--- src/rtl/iter_divider_pkg.sv ---
// Shared types for the iterative divider: FSM states, operand mux select,
// a one-bit boolean type and a helper producing the most-negative value.
package divider3Pkg;

    typedef logic bool_t;

    typedef enum logic [2:0] {
        IDLE,
        PREP,
        ITER,
        FIX,
        DONE
    } state_t;

    typedef enum logic {
        OPER_IN,
        NEG_OPER_IN
    } oper_sel_t;

    localparam int MAX_WIDTH = 64;

    // Two's-complement minimum for a given width, returned right-aligned in 64 bits.
    function automatic logic [MAX_WIDTH-1:0] min_val(input int width);
        return MAX_WIDTH'(1) << (width - 1);
    endfunction

endpackage

--- src/rtl/div_operand_reg.sv ---
// Operand register: loads its input either as-is or negated when enabled.
// The divider uses it to capture a raw operand, then to turn it into a magnitude,
// and (for the dividend) as the quotient shift register.
module div_operand_reg
    import divider3Pkg::*;
#(
    parameter int WIDTH = 32
) (
    input  logic             clk,
    input  logic             clear_n,
    input  logic             en,
    input  oper_sel_t        sel,
    input  logic [WIDTH-1:0] din,
    output logic [WIDTH-1:0] q
);

    // Registered load of the selected (pass-through or negated) input.
    always_ff @(posedge clk or negedge clear_n) begin
        if (!clear_n) begin
            q <= '0;
        end else if (en) begin
            q <= (sel == NEG_OPER_IN) ? -din : din;
        end
    end

endmodule

--- src/rtl/iter_divider.sv ---
// Multi-cycle restoring divider, signed or unsigned, one quotient bit per cycle.
//
// state | meaning
// IDLE  | ready for operands
// PREP  | raw operands held; form magnitudes, detect divide-by-zero / MIN/-1
// ITER  | one shift/trial-subtract step per cycle, WIDTH cycles
// FIX   | apply signs to quotient and remainder
// DONE  | result valid, held until the consumer accepts it
module iter_divider
    import divider3Pkg::*;
#(
    parameter  int WIDTH = 32,
    localparam int CNT_W = $clog2(WIDTH)
) (
    input  logic             clk,
    input  logic             resetN,
    input  logic             inValid,
    output logic             inReady,
    input  logic             signedOp,
    input  logic [WIDTH-1:0] dividend,
    input  logic [WIDTH-1:0] divisor,
    input  logic             flush,
    output logic             outValid,
    input  logic             outReady,
    output logic [WIDTH-1:0] quotient,
    output logic [WIDTH-1:0] remainder,
    output logic             divZero,
    output logic             overflow
);

    localparam logic [WIDTH-1:0] MIN_VAL = WIDTH'(min_val(WIDTH));

    state_t           state, state_nxt;
    bool_t            sign_mode, q_neg, r_neg;
    logic [CNT_W-1:0] cnt;
    logic [WIDTH-1:0] rem_w;

    logic             a_en, b_en;
    oper_sel_t        a_sel, b_sel;
    logic [WIDTH-1:0] a_din, b_din, a_q, b_q;

    bool_t            accept, is_zero, is_ovf, a_neg, b_neg, trial_ok;
    logic [WIDTH:0]   shifted, diff;

    // Dividend register doubles as the quotient shift register during ITER.
    div_operand_reg #(.WIDTH(WIDTH)) u_dividend_reg (
        .clk     (clk),
        .clear_n (resetN),
        .en      (a_en),
        .sel     (a_sel),
        .din     (a_din),
        .q       (a_q)
    );

    div_operand_reg #(.WIDTH(WIDTH)) u_divisor_reg (
        .clk     (clk),
        .clear_n (resetN),
        .en      (b_en),
        .sel     (b_sel),
        .din     (b_din),
        .q       (b_q)
    );

    assign inReady  = (state == IDLE);
    assign outValid = (state == DONE);

    assign accept   = inValid && (state == IDLE) && !flush;
    assign a_neg    = sign_mode && a_q[WIDTH-1];
    assign b_neg    = sign_mode && b_q[WIDTH-1];
    assign is_zero  = (b_q == '0);
    assign is_ovf   = sign_mode && (a_q == MIN_VAL) && (b_q == '1);

    assign shifted  = {rem_w, a_q[WIDTH-1]};
    assign diff     = shifted - {1'b0, b_q};
    assign trial_ok = !diff[WIDTH];

    // State register.
    always_ff @(posedge clk or negedge resetN) begin
        if (!resetN) begin
            state <= IDLE;
        end else begin
            state <= state_nxt;
        end
    end

    // Next-state decode and operand register controls; flush overrides everything.
    always_comb begin
        state_nxt = state;
        a_en      = 1'b0;
        a_sel     = OPER_IN;
        a_din     = dividend;
        b_en      = 1'b0;
        b_sel     = OPER_IN;
        b_din     = divisor;
        case (state)
            IDLE: begin
                if (accept) begin
                    a_en      = 1'b1;
                    b_en      = 1'b1;
                    state_nxt = PREP;
                end
            end
            PREP: begin
                a_en      = 1'b1;
                a_din     = a_q;
                a_sel     = a_neg ? NEG_OPER_IN : OPER_IN;
                b_en      = 1'b1;
                b_din     = b_q;
                b_sel     = b_neg ? NEG_OPER_IN : OPER_IN;
                state_nxt = (is_zero || is_ovf) ? DONE : ITER;
            end
            ITER: begin
                a_en  = 1'b1;
                a_din = {a_q[WIDTH-2:0], trial_ok};
                if (cnt == '0) begin
                    state_nxt = FIX;
                end
            end
            FIX: begin
                state_nxt = DONE;
            end
            DONE: begin
                if (outReady) begin
                    state_nxt = IDLE;
                end
            end
            default: begin
                state_nxt = IDLE;
            end
        endcase
        if (flush) begin
            state_nxt = IDLE;
            a_en      = 1'b0;
            b_en      = 1'b0;
        end
    end

    // Partial remainder, iteration counter, sign bookkeeping and result/flag registers.
    always_ff @(posedge clk or negedge resetN) begin
        if (!resetN) begin
            sign_mode <= 1'b0;
            q_neg     <= 1'b0;
            r_neg     <= 1'b0;
            cnt       <= '0;
            rem_w     <= '0;
            quotient  <= '0;
            remainder <= '0;
            divZero   <= 1'b0;
            overflow  <= 1'b0;
        end else if (flush) begin
            divZero  <= 1'b0;
            overflow <= 1'b0;
        end else begin
            case (state)
                IDLE: begin
                    if (accept) begin
                        sign_mode <= signedOp;
                    end
                end
                PREP: begin
                    q_neg <= a_neg ^ b_neg;
                    r_neg <= a_neg;
                    rem_w <= '0;
                    cnt   <= CNT_W'(WIDTH - 1);
                    if (is_zero) begin
                        quotient  <= '1;
                        remainder <= a_q;
                        divZero   <= 1'b1;
                    end else if (is_ovf) begin
                        quotient  <= a_q;
                        remainder <= '0;
                        overflow  <= 1'b1;
                    end
                end
                ITER: begin
                    rem_w <= trial_ok ? diff[WIDTH-1:0] : shifted[WIDTH-1:0];
                    if (cnt != '0) begin
                        cnt <= cnt - 1'b1;
                    end
                end
                FIX: begin
                    quotient  <= q_neg ? -a_q : a_q;
                    remainder <= r_neg ? -rem_w : rem_w;
                end
                DONE: begin
                    if (outReady) begin
                        divZero  <= 1'b0;
                        overflow <= 1'b0;
                    end
                end
                default: begin
                end
            endcase
        end
    end

endmodule

--- config.mk ---
export PLATFORM = ihp-sg13g2
export DESIGN_NAME = iter_divider
export DESIGN_NICKNAME = d
export VERILOG_FILES = /design/src/rtl/iter_divider_pkg.sv /design/src/rtl/div_operand_reg.sv /design/src/rtl/iter_divider.sv
export SDC_FILE = /design/constraint.sdc
export NUM_CORES = 1
export LEC_CHECK = 0
export ABC_AREA = 1
export BUFFER_PORTS_ARGS = -buffer_cell sg13g2_buf_2
export CORE_ASPECT_RATIO = 1.25
export CORE_MARGIN = 17
export CORE_UTILIZATION = 55
export DETAILED_ROUTE_END_ITERATION = 6
export GPL_TIMING_DRIVEN = 1
export MAX_ROUTING_LAYER = Metal4
export PLACE_DENSITY = 0.79
export REMOVE_ABC_BUFFERS = 1
export SLEW_MARGIN = 20
export SYNTH_ARGS = -nofsm -noshare
export SYNTH_HDL_FRONTEND = slang
export SYNTH_SLANG_ARGS = --single-unit
--- constraint.sdc ---
create_clock -name clk -period 3.2 [get_ports clk]
set_input_delay 0.64 -clock clk [delete_from_list [all_inputs] [get_ports clk]]
set_output_delay 0.64 -clock clk [all_outputs]
set_load 0.02 [all_outputs]
## After elaboration in Yosys (flattened, before gate mapping)

Cells that the tools add are included.

| word-level totals | value |
|---|---|
| flip-flop bits (word level) | 173 |
| bits in latches | 0 |
| RAM bits | 0 |
| bits in read-only memories | 0 |
| output and inout bits | 68 |
| word-level logic and storage cells | 98 |
| memories kept | 0 |

| operators by class | value |
|---|---|
| $add $sub $neg | 6 |
| multipliers | 0 |
| divide/modulo/power cells | 0 |
| order comparisons | 0 |
| equality and inequality tests | 14 |
| shifts and indexed selects | 0 |
| multiplexer cells | 39 |
| bitwise operators | 2 |
| reduce and logical (&&, ||, !) cells | 25 |

Operator list:

| operator | number |
|---|---|
| 2-to-1 mux 32 bit | 10 |
| case mux 32 bit (2 select lines) | 4 |
| negation 32 bit | 4 |
| == test 32 bit (second input constant) | 2 |
| subtractor 33 x 32 -> 33 bit | 1 |
| zero test 32 bit | 1 |
| 2-to-1 mux 3 bit | 5 |
| != test 3 bit (second input constant) | 5 |
| case mux 3 bit (5 select lines) | 1 |
| AND reduction 3 bit | 5 |
| 2-to-1 mux 1 bit | 13 |
| case mux 5 bit (2 select lines) | 1 |
| case mux 1 bit (2 select lines) | 4 |
| == test 3 x 2 -> 1 bit (second input constant) | 2 |
| logical AND 1 bit | 6 |
| zero test 5 bit | 1 |
| 2-to-1 mux 5 bit | 1 |
| nonzero test 5 bit | 1 |
| subtractor 5 x 1 -> 5 bit (second input constant) | 1 |
| AND reduction 2 bit | 2 |
| AND reduction 4 bit | 1 |
| nonzero test 2 bit | 2 |
| == test 3 x 1 -> 1 bit (second input constant) | 1 |
| == test 3 bit (second input constant) | 1 |
| other kinds (10) | 11 |

## Logic depth before layout (Yosys ltp)

Gate-level depths: netlist of the first run.

| logic depth | value |
|---|---|
| depth in word-level cells | 7 |
| gate-level depth with buffers | 43 |

## Modules after synthesis

A second synthesis of the first run with hierarchy kept.

| unflattened totals | value |
|---|---|
| cell total of the unflattened synthesis | 1687 |
| area total of the unflattened synthesis | 22504.0 µm² |

Modules (own cells, without submodules):

| module | instances | cells each | area an instance (µm²) |
|---|---|---|---|
| iter_divider | 1 | 1231 | 15852.5 |
| div_operand_reg | 2 | 228 | 3325.8 |

## Worst setup path before layout of the first run

No wires, ideal clock.

| path | value |
|---|---|
| path type | reg-to-reg |
| start | register u_dividend_reg.q[31] |
| end | register u_dividend_reg.q[30] |
| library setup time | 118 ps |
| arrival time | 3171 ps |
| setup slack | -89 ps |
| cell stages (with the launch flop) | 40 |
| clock period less this slack | 3289 ps |
| cells stage by stage | dfrbpq_1 > buf_8 > nor2_1 > o21ai_1 > nand2_2 > nand2_1 > nand3_1 > nand2_2 > nand3_1 > nand2_2 > nand3_1 > nand2_2 > nand3_1 > nand2_2 > nand3_1 > nand2_2 > nand3_1 > nand2_2 > (+4 left out) > nand2_2 > nand2_2 > nand2_1 > nand2_2 > nand2_2 > nand3_1 > nand2_2 > nand2_2 > nand4_1 > nor3_2 > nand4_1 > nor3_2 > nand4_1 > nand2_2 > nand2_1 > nand2_1 > nand3_1 > nand2_1 |

| on the way | value |
|---|---|
| longest elaborated chain between the ends | 5 |
| elaborated cells between the ends (all ways) | 8 |
| those cells by class | add/sub: 2; mux: 4; reduce/logical: 2 |

RTL lines:

| item | line | RTL |
|---|---|---|
| start, declared | div_operand_reg.sv:14 | `output logic [WIDTH-1:0] q` |
| start signal, assigned | div_operand_reg.sv:22 | `q <= (sel == NEG_OPER_IN) ? -din : din;` |
| subtractor 33 x 32 -> 33 bit | iter_divider.sv:74 | `assign diff = shifted - {1'b0, b_q};` |
| zero test 1 bit | iter_divider.sv:75 | `assign trial_ok = !diff[WIDTH];` |
| case mux 32 bit (2 select lines) | iter_divider.sv:95 | `case (state)` |
| negation 32 bit | div_operand_reg.sv:22 |  |
| 2-to-1 mux 32 bit * | div_operand_reg.sv:22 |  |

Mark *: on every way between the ends. The rest lies on a longest branch, timed or not.
A chain may end at the register's enable or synchronous reset.

==> run summary, run 1 <==
port buffer count: 137
initial DRC count: 1439
leakage: 851 nW
share of layout cells above drive strength 1: 0.177
final setup fails: 101
Worst Setup EP: remainder[19]
Core Area: 0.0390 mm^2
Via Count: 15139
FF-to-FF path depth: 44
Seq/Total Area, Yosys: 0.386
crit path time final: 3.76 ns
Final nets: 2394
Pint: 7.70 mW
die height: 257 um
Cells after Synth: 1692
fillers: 1613
Simple-Gate Fraction of Synth Area: 0.226
Sw Pwr: 4.49 mW
total power: 12.2 mW
Reg-to-Reg End: remainder[19]
#FFs+latches synth: 173
DRC errors left: 0
Crit path largest cell delay: 0.18 ns
H-tree levels: 5
combinational share of power: 0.444
WHS Path Cells: 2
status: finished, violations left
mux cell area share after synthesis: 0.0355
Min-Delay Path Class: register to register
Layout Cells excl Fill: 2335
complex-gate fraction of the synthesized area: 0.215
CP Depth: 44
RSZ-0062 raised after global routing: true
post-synthesis xor/xnor area fraction: 0.0509
final instance area: 0.0293 mm^2
sequential power share: 0.372
VDD IR-drop max: 0.0122 V
Top cell by count, worst path: nor2_2
post-route ant nets: 0
Yosys warning count: 1
drt wl/cell: 27.0 um
Pwr Density: 416 mW/mm^2
vias in the first global route: 14051
clock skew: 0.0100 ns
DP HPWL: 41100 um
critical path peak fanout: 6
CP startpoint: u_dividend_reg.q[1]
synth unique cells: 30
FMAX: 0.266 GHz
CP arrival: 4.02 ns
Slew Limit Fails: 0
Synth Flop Type: dfrbpq_1
TAP cells: 0
CP max-delay cell: dfrbpq_2
Critical R2R Launch: u_dividend_reg.q[1]
TritonCTS Buffers: 49
Worst-Margin Slew: 0.450 ns
IO Count: 138
Final GP Congestion: 0.614
Die W: 213 um
antenna diode count: 0
critical hold path startpoint: remainder[9]
largest family of logic cells by synthesized area: simple AND/OR/NAND/NOR gates
final hold viol count: 0
type of the worst setup path: register to register
pin count of the biggest net entering global routing: 17
Routed WL: 63100 um
flop-to-flop setup slack: -0.56 ns
grt total ovfl: 0
vias per cell: 6.48
initial core utilization: 0.562
All-Layer GR Usage: 0.208
Max Cap Viol: 0
DRT Pass-1 Iters: 5
clock sink count: 173
Clk pwr share: 0.183
FP Rows: 58
Worst Setup Slack, final: -0.564 ns
CTS Root Cell: buf_8
fin crit share: 1.18
full die area: 0.0547 mm^2
switching share of total power: 0.368
Post-Synthesis Cell Area: 0.0219 mm^2
Clock Latency Late Sink: 0.37 ns
Critical Path End Type: register
Slew HR: 0.821
failing checks: max-fanout violations, negative setup slack
placed instance area: 0.0250 mm^2
critical path required time: 3.45 ns
first-pass GRT wire length: 96100 um
antenna violations before repair: 0
Avg Inst Size Synth: 13.0 um^2
clk buf depth: 3
CTS tree: built
area growth from synthesis to layout: 33.6%
crit path buf inv count: 15
Placed Cells: 2052
max-fanout violation count: 1
clk slew on worst S/H paths: 0.03 ns
CP Launch Type: register
crit-path leading delay family: simple AND/OR/NAND/NOR gates
## logic make-up (layout without fill, tap and decap cells)
kind of cell | Yosys count | in the layout
xor gates and xnor gates | 77 | 77
and+or+nand+nor | 613 | 613
muxes | 43 | 43
AOI/OAI and AO/OA | 490 | 490
buffers and inverters | 296 | 939
DFF | 173 | 173
## layout by cell type (no fill, tap or decap), types with 27 or more instances in the layout
| cell type | instances |
|---|---|
| nand2_1 | 149 |
| nand2_2 | 60 |
| nand3_1 | 70 |
| buf_2 | 167 |
| a221oi_1 | 29 |
| buf_1 | 484 |
| xnor2_1 | 50 |
| a21oi_1 | 152 |
| inv_1 | 180 |
| nor2_1 | 191 |
| o21ai_1 | 236 |
| buf_8 | 49 |
| mux2_1 | 43 |
| a21oi_2 | 32 |
| buf_16 | 29 |
| xor2_1 | 27 |
| nor2_2 | 34 |
| dfrbpq_1 | 168 |
## routing by layer
metal	global-route usage	up-vias	routed length, um
Metal1	-	7064	-
Metal5	-	-	0
Metal3	0.199	1194	24000
Metal4	0.0171	0	8030
Metal2	0.410	6881	31100
## sequential cells by signal (all words and copies together) (netlist names)
name / cells
quotient: 32
u_divisor_reg.q: 32
cnt: 5
u_dividend_reg.q: 32
overflow: 1
remainder: 32
q_neg: 1
r_neg: 1
divZero: 1
sign_mode: 1
rem_w: 32
state: 3
## stage by stage
| stage | setup slack, ns | utilization | hold slack, ns | setup TNS [ns] |
|---|---|---|---|---|
| after floorplan | -1.42 | - | 0.268 | -114.50 |
| after global placement | -0.452 | 0.640 | 0.279 | -22.19 |
| after detailed placement | -0.574 | 0.640 | 0.280 | -31.73 |
| after CTS | -0.296 | 0.743 | 0.287 | -18.31 |
| after global routing | -0.900 | 0.751 | 0.304 | -73.79 |
| final | -0.564 | 0.751 | 0.293 | -45.44 |
## what timing repair did
item	4_1_cts	5_1_grt
setup endpoints to repair	95	136
pin swaps	28	44
hold buffers	0	0
setup buffers	256	67
endpoints found under the hold margin	0	0
gates resized for setup	93	126
## synthesized netlist by cell type (8+ instances only)
| library cell | count | area, um^2 |
|---|---|---|
| xnor2_1 | 50 | 726 |
| buf_2 | 8 | 72.6 |
| and2_1 | 14 | 127 |
| o21ai_1 | 236 | 2140 |
| nand2b_1 | 14 | 127 |
| a221oi_1 | 29 | 421 |
| nand3_1 | 70 | 635 |
| nand3b_1 | 13 | 165 |
| nand2_1 | 192 | 1390 |
| xor2_1 | 27 | 392 |
| nand2_2 | 17 | 185 |
| mux2_1 | 43 | 780 |
| nor2b_1 | 23 | 209 |
| nor4_1 | 12 | 131 |
| nor2_1 | 219 | 1590 |
| nand4_1 | 13 | 142 |
| a21oi_1 | 184 | 1670 |
| a22oi_1 | 16 | 174 |
| a21o_1 | 25 | 318 |
| inv_1 | 183 | 996 |
| dfrbpq_1 | 173 | 8480 |
| buf_1 | 97 | 704 |
| nor3_1 | 16 | 145 |
## layout make-up
| type | instances | area (um^2) | share of cell area |
|---|---|---|---|
| Sequential cell | 173 | 8480 | 0.289 |
| Clock buffer | 49 | 1500 | 0.0513 |
| Multi-Input combinational cell | 1223 | 12000 | 0.411 |
| Timing Repair Buffer | 692 | 6170 | 0.210 |
| Inverter | 185 | 1050 | 0.0359 |
| Clock inverter | 13 | 70.8 | 0.00241 |
## tightest hold or removal path, cell delays in order (launching register included)
cell	delay, ns
dfrbpq_1	0.18
nand2_1	0.04
o21ai_1	0.04
## how the worst min path moves through the flow
stage / to
floorplan: q_neg
global placement: quotient[2]
detailed placement: remainder[23]
CTS: remainder[23]
global route: remainder[9]
finish: remainder[9]
## power by group through the flow
stage | sequential [mW] | clock (mW) | combinational, mW
global route | 4.61 | 2.32 | 5.90
detailed placement | 4.49 | 0 | 4.54
finish | 4.54 | 2.24 | 5.42
floorplan | 4.52 | 0 | 2.70
CTS | 4.49 | 2.22 | 4.89
global placement | 4.46 | 0 | 4.39
Power figures use the tool's default switching activity.
==> inputs of run 2 (changes only) <==
--- a/config.mk
+++ b/config.mk
@@ -13,7 +13,7 @@
 export DETAILED_ROUTE_END_ITERATION = 6
 export GPL_TIMING_DRIVEN = 1
 export MAX_ROUTING_LAYER = Metal4
-export PLACE_DENSITY = 0.79
+export PLACE_DENSITY_LB_ADDON = 0.15
 export REMOVE_ABC_BUFFERS = 1
 export SLEW_MARGIN = 20
 export SYNTH_ARGS = -nofsm -noshare
==> run summary, run 2 (synthesis results as in run 1) <==
vias per cell: 6.13
die height: 257 um
Crit path largest cell delay: 0.18 ns
fillers: 1797
Final GP Congestion: 0.615
worst hold margin: 0.286 ns
clk buf depth: 3
DRT Pass-1 Iters: 5
Clock Latency Late Sink: 0.38 ns
antenna diode count: 0
CP arrival: 4.02 ns
Core Area: 0.0390 mm^2
port buffer count: 137
TritonCTS Buffers: 49
crit path buf inv count: 28
area growth from synthesis to layout: 32.1%
TAP cells: 0
failing checks: max-fanout violations, negative setup slack
Critical Path End Type: register
clock sink count: 173
critical path peak fanout: 2
most frequent cells in the layout: 450 x buf_1, 236 x o21ai_1, 192 x nor2_1, 183 x inv_1, 168 x dfrbpq_1
Worst Setup Slack, final: -0.572 ns
placed instance area: 0.0250 mm^2
Final nets: 2344
FP Rows: 58
Routed WL: 57200 um
max-fanout violation count: 1
pin count of the biggest net entering global routing: 17
setup_tns: -38.43 ns
crit path time final: 3.77 ns
All-Layer GR Usage: 0.184
Slew Limit Fails: 0
status: finished, violations left
grt total ovfl: 0
critical path required time: 3.45 ns
drt wl/cell: 25.0 um
Top cell by count, worst path: buf_1
total power: 11.9 mW
clock skew: 0.0109 ns
Min-Delay Path Class: register to register
commonest non-fill, non-tap cell in the layout: buf_1
initial DRC count: 1031
vias in the first global route: 13232
full die area: 0.0547 mm^2
CP max-delay cell: dfrbpq_2
Worst-Margin Slew: 0.501 ns
antenna violations before repair: 0
IO Count: 138
post-route ant nets: 0
initial core utilization: 0.562
VDD IR-drop max: 0.0134 V
FMAX: 0.265 GHz
Max Cap Viol: 0
final hold viol count: 0
CTS Hold Bufs: 0
Reg area: 0.00848 mm^2
RSZ-0062 raised after global routing: true
type of the worst setup path: register to register
Pwr Density: 412 mW/mm^2
clk slew on worst S/H paths: 0.03 ns
H-tree levels: 5
Die W: 213 um
Slew HR: 0.800
crit-path leading delay family: buffers and inverters
fin crit share: 1.18
CTS tree: built
CP Launch Type: register
DP HPWL: 40000 um
CTS Root Cell: buf_8
final instance area: 0.0290 mm^2
leakage: 839 nW
share of layout cells above drive strength 1: 0.169
pre-CTS setup slack: -0.476 ns
first-pass GRT wire length: 86100 um
Via Count: 14012
DRC errors left: 0
final setup fails: 97
area of the multi-input gates: 0.0120 mm^2
-- run 2: worst paths after layout --
check                              startpoint                   to  slack [ns]  depth (start not counted)
setup / recovery           u_divisor_reg.q[0]            rem_w[14]       -0.57                         47
hold / removal                  remainder[24]        remainder[24]        0.29                          2
setup reg to reg           u_divisor_reg.q[0]            rem_w[14]       -0.57                         47
hold reg to reg                 remainder[24]        remainder[24]        0.29                          2
max in group asynchronous              resetN  u_dividend_reg.q[6]        1.90                          4
min in group asynchronous              resetN  u_divisor_reg.q[30]        0.54                          1
-- run 2: worst min-delay path: cells and delay by family (launching register included) --
family / cells / cell delay (ns)
simple gates: 1 / 0.04
compound gates: 1 / 0.04
flops: 1 / 0.17
-- run 2: power by group --
group / internal (mW) / switching (mW)
registers: 3.99 / 0.511
clock network: 1.50 / 0.751
logic: 2.25 / 2.95
-- run 2: repair_timing --
item,in CTS,in global routing
endpoints found under the hold margin,0,0
endpoints found under the setup margin,102,131
gates resized for setup,67,129
cloned,0,0
pin swaps,16,41
setup buffers,133,75
-- run 2: per-layer routing --
metal	share of wire	vias up	global-route usage	routed length (um)
Metal1	-	6960	-	-
Metal2	0.50	6325	0.342	28800
Metal3	0.41	727	0.200	23700
Metal4	0.082	0	0.00654	4700
Metal5	0	-	-	0
-- run 2: stage by stage --
step,std cells,utilization
after global placement,2054,0.639
after global routing,2285,0.742
after floorplan,1581,-
after CTS,2249,0.717
final,2285,0.742
after detailed placement,2054,0.639
-- run 2: cell type report --
class                      count  area share
inverter                     185      0.0358
clock inverter                13     0.00244
sequential                   173       0.293
timing repair buffer         642       0.203
clock buffer                  49      0.0519
multi-input combinational   1223       0.415
==> inputs of run 3 (changes only) <==
--- a/config.mk
+++ b/config.mk
@@ -6,14 +6,14 @@
 export NUM_CORES = 1
 export LEC_CHECK = 0
 export ABC_AREA = 1
-export BUFFER_PORTS_ARGS = -buffer_cell sg13g2_buf_2
+export BUFFER_PORTS_ARGS = -buffer_cell sg13g2_buf_4
 export CORE_ASPECT_RATIO = 1.25
 export CORE_MARGIN = 17
 export CORE_UTILIZATION = 55
 export DETAILED_ROUTE_END_ITERATION = 6
 export GPL_TIMING_DRIVEN = 1
 export MAX_ROUTING_LAYER = Metal4
-export PLACE_DENSITY_LB_ADDON = 0.15
+export PLACE_DENSITY = 0.79
 export REMOVE_ABC_BUFFERS = 1
 export SLEW_MARGIN = 20
 export SYNTH_ARGS = -nofsm -noshare
==> run summary, run 3 (synthesis results as in run 1) <==
status: finished, violations left
failing checks: max-fanout violations, negative setup slack
first-pass GRT wire length: 101000 um
setup_tns: -49.92 ns
Pwr Density: 421 mW/mm^2
DRC errors left: 0
H-tree levels: 5
RSZ-0062 raised after global routing: true
post-route ant nets: 0
Sw Pwr: 4.73 mW
Util after Layout: 0.779
Min-Delay Path Class: register to register
Pint: 8.06 mW
Die W: 213 um
TAP cells: 0
antenna violations before repair: 0
Reg-to-Reg End: u_dividend_reg.q[20]
final setup fails: 116
CTS tree: built
CTS Root Cell: buf_8
DP HPWL: 41100 um
crit path time final: 3.95 ns
max-fanout violation count: 1
clock sink count: 173
initial DRC count: 1498
full die area: 0.0547 mm^2
grt total ovfl: 0
commonest non-fill, non-tap cell in the layout: buf_1
CP max-delay cell: dfrbpq_2
IO Count: 138
Final nets: 2438
leakage: 793 nW
vias per cell: 6.55
Worst-Margin Slew: 0.444 ns
worst hold margin: 0.295 ns
pre-CTS setup slack: -0.449 ns
sequential power share: 0.357
DRT Pass-1 Iters: 5
CTS Hold Bufs: 0
Routed WL: 65400 um
combinational share of power: 0.467
Core Area: 0.0390 mm^2
antenna diode count: 0
fin crit share: 1.24
switching share of total power: 0.370
CP Launch Type: register
vias in the first global route: 14379
area growth from synthesis to layout: 38.6%
initial core utilization: 0.562
Placed Cells: 2042
Clk pwr share: 0.177
Layout Cells excl Fill: 2379
critical path required time: 3.45 ns
die height: 257 um
fillers: 1590
FMAX: 0.253 GHz
CP arrival: 4.20 ns
placed instance area: 0.0256 mm^2
Crit path largest cell delay: 0.19 ns
Slew Limit Fails: 0
worst hold endpoint: quotient[4]
Worst Setup Slack, final: -0.755 ns
Via Count: 15589
Top cell by count, worst path: nand2_2
Final GP Congestion: 0.613
share of layout cells above drive strength 1: 0.169
total power: 12.8 mW
clock skew: 0.0102 ns
critical hold path startpoint: quotient[4]
Clock Latency Late Sink: 0.38 ns
pin count of the biggest net entering global routing: 17
Max Cap Viol: 0
FP Rows: 58
type of the worst setup path: register to register
FF-to-FF path depth: 40
final hold viol count: 0
Critical R2R Launch: u_divisor_reg.q[0]
flop-to-flop setup slack: -0.75 ns
TritonCTS Buffers: 49
clk buf depth: 3
WHS Path Cells: 2
most frequent cells in the layout: 542 x buf_1, 236 x o21ai_1, 188 x nor2_1, 178 x inv_1, 164 x dfrbpq_1
All-Layer GR Usage: 0.218
clk slew on worst S/H paths: 0.03 ns
drt wl/cell: 27.5 um
port buffer count: 137
VDD IR-drop max: 0.0119 V
final instance area: 0.0304 mm^2
Slew HR: 0.823
critical path peak fanout: 5
Critical Path End Type: register
==> run 3: changes by cell type in the layout (fill, tap and decap cells not counted), moves of 4 or more <==
cell,delta
buf_4,+139
buf_2,-137
nor2_1,-4
nand2_2,-4
inv_1,-5
nor2_2,+4
buf_1,+92
dfrbpq_2,+4
inv_2,+4
nand2_1,+4
dfrbpq_1,-4
==> run 3: routing by layer <==
metal,routed length [um],track usage
Metal5,0,-
Metal4,9370,0.0308
Metal3,25000,0.205
Metal2,31000,0.423
==> run 3: critical path: cells and delay by family, from the launching register on <==
kind,cells,cell delay [ns]
buffers and inverters,4,0.39
flip-flops,1,0.19
XOR/XNOR,1,0.16
AND/OR/NAND/NOR,33,2.79
AO/OA/AOI/OAI,2,0.25
==> run 3: power groups by stage <==
stage | Clock [mW] | Combinational, mW | Sequential (mW)
after floorplan | 0 | 2.70 | 4.52
after global placement | 0 | 4.44 | 4.48
after detailed placement | 0 | 4.60 | 4.51
after CTS | 2.23 | 5.30 | 4.50
after global routing | 2.36 | 6.49 | 4.63
final | 2.26 | 5.97 | 4.56
==> run 3: worst max path at each step <==
stage                   startpoint              endpoint  slack, ns
2_1_floorplan  u_dividend_reg.q[1]          quotient[31]      -1.42
3_3_place_gp   u_dividend_reg.q[1]         remainder[28]      -0.32
3_5_place_dp   u_dividend_reg.q[1]         remainder[28]      -0.45
4_1_cts        u_dividend_reg.q[0]              overflow      -0.25
5_1_grt         u_divisor_reg.q[0]  u_dividend_reg.q[20]      -0.91
6_report        u_divisor_reg.q[0]  u_dividend_reg.q[20]      -0.75
==> run 3: what timing repair did <==
item	4_1_cts	5_1_grt
gates resized for setup	106	114
pin swaps	29	38
setup buffers	325	49
hold endpoints to repair	0	0
setup endpoints to repair	98	145
==> run 3: area by class of cell <==
class	count	area, um^2	share of cell area
Clock inverter	13	70.8	0.00233
Timing Repair Buffer	736	7270	0.239
Inverter	185	1050	0.0345
Sequential cell	173	8490	0.279
Clock buffer	49	1500	0.0494
Multi-Input combinational cell	1223	12000	0.396
